**config.mk**
```make
export PLATFORM = ihp-sg13g2
export DESIGN_NAME = redun_to_bin
export DESIGN_NICKNAME = d
export VERILOG_FILES = /design/src/rtl/redun_to_bin.sv
export SDC_FILE = /design/constraint.sdc
export NUM_CORES = 1
export LEC_CHECK = 0
export BUFFER_PORTS_ARGS = -buffer_cell sg13g2_buf_2
export CAP_MARGIN = 20
export CORE_MARGIN = 20
export CORE_UTILIZATION = 53
export DETAILED_ROUTE_END_ITERATION = 8
export PLACE_DENSITY = 0.76
export SYNTH_ARGS = -nofsm -noshare
export SYNTH_HDL_FRONTEND = slang
export SYNTH_SLANG_ARGS = --single-unit
```
**constraint.sdc**
```tcl
create_clock -name i_clk -period 2.26 [get_ports i_clk]
set_input_delay 0.452 -clock i_clk [delete_from_list [all_inputs] [get_ports i_clk]]
set_output_delay 0.452 -clock i_clk [all_outputs]
set_load 0.005 [all_outputs]
```
**src/rtl/redun_to_bin.sv**
```systemverilog
// redun_to_bin: converts a redundant-form Montgomery result (NUM_WRDS words of
// WRD_BITS+1 bits) to canonical binary one word per cycle, while in the same
// pass computing X-M so a single conditional subtraction can be selected at the end.
module redun_to_bin #(
    parameter int NUM_WRDS = 4,
    parameter int WRD_BITS = 16
) (
    input  logic                         i_clk,
    input  logic                         i_rst_n,
    input  logic [WRD_BITS:0]            i_dat [NUM_WRDS],
    input  logic [NUM_WRDS*WRD_BITS-1:0] i_mod,
    input  logic                         i_val,
    output logic                         o_rdy,
    output logic [NUM_WRDS*WRD_BITS-1:0] o_dat,
    output logic                         o_val,
    input  logic                         i_rdy,
    output logic                         o_overflow
);

    localparam int N  = NUM_WRDS * WRD_BITS;
    localparam int KW = (NUM_WRDS > 1) ? $clog2(NUM_WRDS) : 1;

    typedef enum logic [1:0] {IDLE, PROP, SEL, OUT} state_t;

    state_t              state, state_nxt;
    logic [WRD_BITS:0]   dat_sr [NUM_WRDS];  // word 0 always at index 0
    logic [N-1:0]        mod_sr;             // modulus word k always in the low word
    logic [N-1:0]        bin_sr;             // binary words shifted in from the top
    logic [N-1:0]        dif_sr;             // bin - M words shifted in from the top
    logic [1:0]          c;                  // carry chain, 0..2
    logic                b;                  // borrow chain
    logic [KW-1:0]       k;
    logic                accept, hs, last;
    logic [WRD_BITS+1:0] s;
    logic [WRD_BITS:0]   d;
    logic [WRD_BITS-1:0] bin_w, dif_w;

    assign accept = (state == IDLE) && i_val && o_rdy;
    assign hs     = (state == OUT) && o_val && i_rdy;
    assign last   = (k == KW'(NUM_WRDS - 1));

    // One word of both chains: the subtract consumes the freshly formed binary word.
    assign s     = {1'b0, dat_sr[0]} + {{WRD_BITS{1'b0}}, c};
    assign bin_w = s[WRD_BITS-1:0];
    assign d     = {1'b0, bin_w} - {1'b0, mod_sr[WRD_BITS-1:0]} - {{WRD_BITS{1'b0}}, b};
    assign dif_w = d[WRD_BITS-1:0];

    // State register.
    always_ff @(posedge i_clk) begin
        if (!i_rst_n) state <= IDLE;
        else          state <= state_nxt;
    end

    // Next-state logic.
    always_comb begin
        state_nxt = state;
        case (state)
            IDLE:    if (accept) state_nxt = PROP;
            PROP:    if (last)   state_nxt = SEL;
            SEL:                 state_nxt = OUT;
            OUT:     if (hs)     state_nxt = IDLE;
            default:             state_nxt = IDLE;
        endcase
    end

    // Datapath, chains and output registers.
    always_ff @(posedge i_clk) begin
        if (!i_rst_n) begin
            o_rdy      <= 1'b0;
            o_val      <= 1'b0;
            o_dat      <= '0;
            o_overflow <= 1'b0;
            k          <= '0;
            c          <= '0;
            b          <= 1'b0;
            mod_sr     <= '0;
            bin_sr     <= '0;
            dif_sr     <= '0;
            for (int i = 0; i < NUM_WRDS; i++) dat_sr[i] <= '0;
        end else begin
            case (state)
                IDLE: begin
                    o_rdy <= 1'b1;
                    if (accept) begin
                        o_rdy  <= 1'b0;
                        dat_sr <= i_dat;
                        mod_sr <= i_mod;
                        c      <= '0;
                        b      <= 1'b0;
                        k      <= '0;
                    end
                end
                PROP: begin
                    for (int i = 0; i < NUM_WRDS - 1; i++) dat_sr[i] <= dat_sr[i+1];
                    dat_sr[NUM_WRDS-1] <= '0;
                    mod_sr <= mod_sr >> WRD_BITS;
                    bin_sr <= {bin_w, bin_sr[N-1:WRD_BITS]};
                    dif_sr <= {dif_w, dif_sr[N-1:WRD_BITS]};
                    c      <= s[WRD_BITS+1:WRD_BITS];
                    b      <= d[WRD_BITS];
                    k      <= k + 1'b1;
                end
                SEL: begin
                    o_val <= 1'b1;
                    // ct - b < 0 means X < M: keep the plain binary value.
                    if (c < {1'b0, b}) begin
                        o_dat      <= bin_sr;
                        o_overflow <= (c != 2'd0);
                    end else begin
                        o_dat      <= dif_sr;
                        o_overflow <= (c != {1'b0, b});
                    end
                end
                OUT: begin
                    if (hs) begin
                        o_val <= 1'b0;
                        o_rdy <= 1'b1;
                    end
                end
                default: ;
            endcase
        end
    end

endmodule

```
### Yosys cells after proc, flatten, opt, wreduce, memory -nomap -nowiden

Cells that the tools add are included.

* bits in registers: 334
* latch bits: 0
* memory bits (writable): 0
* bits in read-only memories: 0
* bits of input ports: 136
* output and inout bits: 67
* word-level logic and storage cells: 61
* memories kept: 0

* add/sub/neg operators: 4
* multiply operators: 0
* div/mod/pow operators: 0
* magnitude comparators: 1
* equality and inequality tests: 8
* shift operators: 0
* muxes and demuxes: 20
* bitwise gates (word level): 0
* reductions and logical operators: 13

Operators by type and width (number)
* $pmux 68 s2: 1
* $mux 64: 2
* $pmux 64 s2: 1
* $mux 68: 1
* $add 17x2->18: 1
* $sub 16x16->17: 1
* $sub 17x1->17: 1
* $mux 2: 4
* $pmux 2 s2: 2
* $pmux 2 s4: 1
* $reduce_bool 2->1: 4
* $eq 2x2->1 const B: 3
* $ne 2x2->1 const B: 3
* $pmux 1 s2: 3
* $reduce_and 2->1: 3
* $mux 1: 5
* $logic_and 1x1->1: 4
* $reduce_and 3->1: 1
* $add 2x1->2 const B: 1
* $eq 2x1->1 const B: 1
* $logic_not 2->1: 1
* $lt 2x1->1: 1
* $ne 2x1->1: 1

### Logic depth before layout (Yosys ltp)

Gate-level depths: netlist of run 1.

* word-level depth: 5
* gate-level depth with buffers: 19
* mapped depth without buffers: 12

### Worst setup path before layout of run 1

No wires, ideal clock.

* kind: reg-to-reg
* from: register dat_sr[54] in the netlist's numbering
* to: register b
* library setup time: 126 ps
* data arrival time: 2107 ps
* data required time: 2134 ps
* setup slack: 27 ps
* stages on the path, launching flop included: 19
* buffers on the path: 6
* period minus slack after synthesis: 2233 ps
* cell sequence: dfrbpq_1 > buf_4 > and2_1 > buf_2 > and4_1 > buf_4 > and3_2 > buf_2 > a21oi_1 > mux4_1 > a221oi_1 > nand3b_1 > buf_8 > a21oi_2 > a221oi_1 > or2_1 > buf_8 > nor4_1 > nor3_2

* cells in the longest elaborated chain, start to end: 4

Ends and longest elaborated chain
* start: declaration: line 26 `logic [WRD_BITS:0] dat_sr [NUM_WRDS];`
* start signal: assignment: line 86 `dat_sr <= i_dat;`
* $add 17x2->18: line 43 `assign s = {1'b0, dat_sr[0]} + {{WRD_BITS{1'b0}}, c};`
* $sub 16x16->17: line 45 `assign d = {1'b0, bin_w} - {1'b0, mod_sr[WRD_BITS-1:0]} - {{WRD_BITS{1'b0}}, b};`
* $sub 17x1->17: line 45
* $pmux 1 s2: line 81 `case (state)`
* end signal: assignment: line 100 `b <= d[WRD_BITS];`
* end: declaration: line 31 `logic b;`

Every way passes these cells.
A chain may end at the register's enable or synchronous reset.

### Final worst setup path of run 1

* from: register c[0]
* to: register dif_sr[62]

* cells in the longest elaborated chain, start to end: 3

Ends and longest elaborated chain
* start: declaration: line 30 `logic [1:0] c;`
* start signal: assignment: line 99 `c <= s[WRD_BITS+1:WRD_BITS];`
* $add 17x2->18: line 43
* $sub 16x16->17: line 45
* $sub 17x1->17: line 45
* end signal: assignment: line 98 `dif_sr <= {dif_w, dif_sr[N-1:WRD_BITS]};`
* end: declaration: line 29 `logic [N-1:0] dif_sr;`

Every way passes these cells.

==> results of run 1 <==
## final timing paths
check                             endpoint  slack (ps)
worst max-delay path            dif_sr[62]        -240
worst min-delay path             bin_sr[4]         300
worst max register to register  dif_sr[62]        -240
worst min register to register   bin_sr[4]         300
## cells in the final DEF (no fill, tap or decap), types with 12 or more instances in the layout
cell,n
nand2_1,508
a21oi_1,342
tiehi,334
dfrbpq_1,331
buf_1,318
nor2_1,272
buf_2,221
o21ai_1,108
nand3_1,87
nand2b_1,76
a22oi_1,50
buf_16,48
xnor2_1,38
nor3_1,28
inv_1,21
a221oi_1,15
a21o_1,13
and2_1,13
xor2_1,13
buf_8,12
## sequential cells by signal, indices dropped and copies added, names as in the netlist, 2 cells and up
register and count:
dat_sr 68, k 2, bin_sr 64, mod_sr 64
o_dat 64, dif_sr 64, c 2, state 2
## what timing repair did
action                                  in CTS  in global routing
setup buffers                               42                 18
gates resized for setup                     13                 11
pin swaps                                   10                 20
endpoints found under the setup margin       3                 10
hold buffers                                 0                  0
## critical path, delay by kind of cell (launching register included)
family,cells,cell delay (ps)
buffers and inverters,6,690
xor gates and xnor gates,2,270
and+or+nand+nor,3,430
DFF,1,220
AOI/OAI and AO/OA,7,720
## cell families (layout without fill, tap and decap cells)
kind of cell / count (synthesis) / count (layout) / share of synthesized area (%)
compound gates: 532 / 532 / 15.6
xor+xnor: 51 / 51 / 2.28
buf+inv: 239 / 623 / 5.86
flops: 334 / 334 / 50.4
mux: 10 / 10 / 0.620
other cells: 1 / 334 / 0.0223
simple gates: 1050 / 1050 / 25.3
## synthesized netlist by cell type, types with 8 or more instances
| library cell | number |
|---|---|
| and2_1 | 13 |
| a21o_1 | 13 |
| or2_1 | 11 |
| nor2_1 | 274 |
| nor4_1 | 8 |
| nand3_1 | 87 |
| nor3_1 | 29 |
| o21ai_1 | 108 |
| buf_2 | 16 |
| a21oi_1 | 344 |
| mux2_1 | 9 |
| xnor2_1 | 38 |
| nor2b_1 | 10 |
| xor2_1 | 13 |
| nand4_1 | 8 |
| dfrbpq_1 | 334 |
| a221oi_1 | 15 |
| nand2b_1 | 76 |
| inv_1 | 21 |
| nand2_1 | 512 |
| a22oi_1 | 50 |
| buf_1 | 189 |
## metrics by stage
| step | power (W) | setup TNS (ps) | instance area [µm²] |
|---|---|---|---|
| finish | 0.0152 | -1030 | 40000 |
| global placement | 0.00993 | 0 | 37100 |
| floorplan | 0.00954 | 0 | 34900 |
| detailed placement | 0.00998 | -249 | 37100 |
| global route | 0.0156 | -2120 | 40000 |
| CTS | 0.0151 | 0 | 39900 |
## routing by layer
layer | track usage [%] | wire, µm
Metal2 | 30.5 | 40400
Metal3 | 15.9 | 28700
Metal4 | 0.408 | 3730
Metal5 | 0 | 19
## layout make-up
class                           count  area [µm²]  share of cell area (%)
Inverter                           21         114                   0.286
Tie cell                          334        2420                    6.06
Clock buffer                       57        2390                    5.97
Timing Repair Buffer              544        4410                    11.0
Clock inverter                      1        7.26                  0.0181
Sequential cell                   334       16400                    40.9
Multi-Input combinational cell   1643       14300                    35.7
## report_power, final
| part | internal, W | total (W) | switching [W] |
|---|---|---|---|
| registers | 0.00831 | 0.00844 | 0.000132 |
| logic | 0.000631 | 0.00162 | 0.000990 |
| clock network | 0.00336 | 0.00515 | 0.00179 |
==> reports/qor.yml, run 1 <==
outcome: "finished with violations"
violations: "negative setup slack"
dieWidth_um: 288
cts-root-buf: "buf_8"
rsz0062_at_grt: "true"
globalRouteOverflowTotal: 0
ir_drop_mv: 12.1
wl_per_cell_um: 24.8
hold_violations: 0
io_pins: 203
utilization_pct: 66.9
crit_path_start: "c[0]"
fp.coreArea_um2: 59800
ys_warn_count: 1
min_period_ps: 2500
layout-drive-gt1-share_pct: 10.5
grt_pass1_vias: 16500
synthTopCellsByArea: "dfrbpq_1 50%, nand2_1 11%, a21oi_1 9.6%"
cts_tree: "done"
startpoint_type: "register"
dieArea_um2: 82700
via_per_inst: 5.80
finalClockSkew_ps: 12.8
io_buffers: 202
whs_ps: 298
min_delay_path_depth: 2
hpwl_um: 57400
reg2reg_depth: 18
drc: 0
fin_cells: 2934
slew_violations: 0
synthCells: 2217
cpMostUsedCell: "buf_1"
synthToLayoutAreaGrowth_pct: 23.1
max_slew_margin_pct: 83.1
ys_types: 37
dp_cells: 2826
cts.clk_slew.worst_paths_ps: 30
cp_cell_sequence: "buf_8, xnor2_1, buf_1, a21oi_1, a22oi_1, buf_1, a22oi_1, or3_1, a221oi_1, buf_2, nand3b_1, nand3_1, buf_1, o21ai_1, buf_4, xor2_1, o21ai_1, a221oi_1"
max-cap-violations: 0
ys_ff_latch: 334
dpl_worst_slack_ps: -103
gr-usage-all-layers_pct: 11.3
min_from: "bin_sr[4]"
slowest_delay_ps: 220
syn_area_per_cell_um2: 14.7
end_kind: "register"
antenna-diode-count: 0
worstPathArrival_ps: 2680
timing.rr.start: "c[0]"
die_y_um: 288
fillers: 3037
drv_fanout: 0
period_share_pct: 110
drt_wl_total_um: 72900
worst_slack_ps: -236
nets: 3065
grt_max_degree: 9
htreeDepth: 3
num_rows: 64
synthesis.area_um2: 32500
antenna_found_initial: 0
start_util_pct: 54.3
well_tap_count: 0
fmax_mhz: 401
numCtsBuffers: 51
crit_fanout: 6
initialDrtViolationCount: 1266
vias: 17000
synth_top_area_cell: "dfrbpq_1"
cts_max_path_buffers: 3
cp.required_ps: 2440
cts.sinks: 334
tightest_slew_ps: 424
firstDrtPassIters: 4
synth_flop_cell: "dfrbpq_1"
critical_path_class: "reg -> reg"
ys_seq_area_share_pct: 50.4
grt_pass1_wl_um: 111000
setup-violations-final: 6
power.leakage_nw: 1430
hp-class: "reg -> reg"
slowest_stage: "dfrbpq_2"
synth_top_area_share_pct: 50.4
place.gp.congestion: 0.547
clk_latency_ps: 320
powerDensity_nw_per_um2: 380
antenna_left: 0
No activity file was read; power rests on OpenSTA's default activity.
==> run 2, diff against run 1 <==
==> constraint.sdc (replaced) <==
create_clock -name i_clk -period 2.26 [get_ports i_clk]
set_input_delay 0.113 -clock i_clk [delete_from_list [all_inputs] [get_ports i_clk]]
set_output_delay 0.113 -clock i_clk [all_outputs]
set_load 0.005 [all_outputs]
==> run 2 against run 1 <==
  * The run still ends with negative setup slack unresolved
  * Clock-buffer cell count unchanged
  * Clock power about the same
  * Design area increased by 1.5%
  * Register-to-register slack better by 70 ps
  * Non-clock buffer count increased by 24
  * Sequential power is essentially flat
  * First-iteration DRC count fell by 10%
  * Flip-flop and latch count unchanged
  * Critical path type unchanged
  * Largest cell class unchanged
  * Highest routed layer unchanged
==> reports/qor.yml, run 2 (synthesis results as in run 1) <==
critical_path_class: "reg -> reg"
cts_tree: "done"
utilization_pct: 67.9
grt_pass1_wl_um: 112000
nets: 3089
htreeDepth: 3
well_tap_count: 0
slowest_delay_ps: 210
wl_per_cell_um: 24.9
clk_latency_ps: 330
drt_wl_total_um: 73600
start_util_pct: 54.3
cts.clk_slew.worst_paths_ps: 30
outcome: "finished with violations"
antenna_found_initial: 0
fp.coreArea_um2: 59800
violations: "negative setup slack"
final_common_cell: "nand2_1"
grt_pass1_vias: 16500
via_per_inst: 5.79
period_share_pct: 107
num_rows: 64
synthToLayoutAreaGrowth_pct: 24.9
end_kind: "register"
initialDrtViolationCount: 1137
antenna_left: 0
fillers: 2980
drc: 0
cp.required_ps: 2470
finalClockSkew_ps: 17.1
rsz0062_at_grt: "true"
regMostFlops: "dat_sr"
drv_fanout: 0
startpoint_type: "register"
min_period_ps: 2430
cts.sinks: 334
grt_max_degree: 9
whs_ps: 47.5
largest_reg_flops: 68
dieWidth_um: 288
dieArea_um2: 82700
powerDensity_nw_per_um2: 375
slew_violations: 0
max-cap-violations: 0
cts-root-buf: "buf_8"
antenna-diode-count: 0
setup-tns-final_ps: -719
layout-drive-gt1-share_pct: 10.6
place.gp.congestion: 0.548
hold_violations: 0
globalRouteOverflowTotal: 0
setup-violations-final: 6
max_slew_margin_pct: 78.1
ir_drop_mv: 10.3
cts_max_path_buffers: 3
tightest_slew_ps: 550
worst_slack_ps: -169
gr-usage-all-layers_pct: 11.4
worstPathArrival_ps: 2640
hp-class: "in -> reg"
fmax_mhz: 412
slowest_stage: "nand3b_1"
vias: 17100
firstDrtPassIters: 5
final_cell_mix: "510 x nand2_1, 340 x a21oi_1, 334 x tiehi"
die_y_um: 288
io_buffers: 202
cp_cell_sequence: "buf_8, xnor2_1, o21ai_1, nand3_1, a22oi_1, or3_1, a221oi_1, buf_2, nand3b_1, a21oi_2, buf_1, a221oi_1, or2_1, buf_1, nor4_2, nor3_2"
power.leakage_nw: 1410
crit_fanout: 5
hpwl_um: 57700
io_pins: 203
numCtsBuffers: 51
## run 2: changes by cell type in the layout (fill, tap and decap cells not counted), sizes merged
| cell | before | now |
|---|---|---|
| dlygate4sd3 | 0 | 34 |
| buf | 601 | 591 |
## run 2: per-stage QoR
step / cell area, µm² / power (W) / instances / setup slack [ps]
after floorplan: 34900 / 0.00954 / 2550 / 27.0
after global placement: 37200 / 0.00993 / 2821 / -3.69
after detailed placement: 37200 / 0.00998 / 2823 / -225
after CTS: 40300 / 0.0152 / 2933 / 0.0384
after global routing: 40600 / 0.0157 / 2958 / -232
final: 40600 / 0.0152 / 2958 / -169
## run 2: final timing paths
| kind | from | to | slack (ps) | cells after the start |
|---|---|---|---|---|
| setup / recovery | c[0] | b | -170 | 16 |
| hold / removal | i_val | state[0] | 50 | 3 |
| setup reg to reg | c[0] | b | -170 | 16 |
| hold reg to reg | dif_sr[3] | dif_sr[3] | 300 | 2 |
## run 2: worst max-delay path, delay by kind of cell, from the launching register on
| family | cells | cell delay [ps] |
|---|---|---|
| DFF | 1 | 200 |
| AOI/OAI and AO/OA | 5 | 680 |
| xor gates and xnor gates | 1 | 160 |
| and+or+nand+nor | 6 | 900 |
| buffers and inverters | 4 | 390 |
## run 2: power by group
part / internal (W) / total [W] / switching [W]
combinational: 0.000663 / 0.00165 / 0.000988
clock: 0.00336 / 0.00515 / 0.00179
sequential: 0.00831 / 0.00844 / 0.000135
## run 2: layout make-up
type	count	area, µm²	share of cell area (%)
clock buffers	57	2390	5.89
clock inverters	1	7.26	0.0179
inverters	21	114	0.282
multi-input cells	1643	14300	35.2
flip-flops and latches	334	16400	40.3
tie cells	334	2420	5.97
repair buffers	568	5010	12.3
## run 2: per-layer routing
layer   wire (µm)  track usage [%]
Metal5         11                0
Metal4       4560            0.753
Metal3      28200             15.7
Metal2      40800             31.0
## run 2: timing repair
item	CTS	global route
hold buffers	34	0
resized for setup	9	14
endpoints found under the hold margin	34	0
setup buffers	19	29
setup endpoints to repair	5	11
pin swaps	16	43
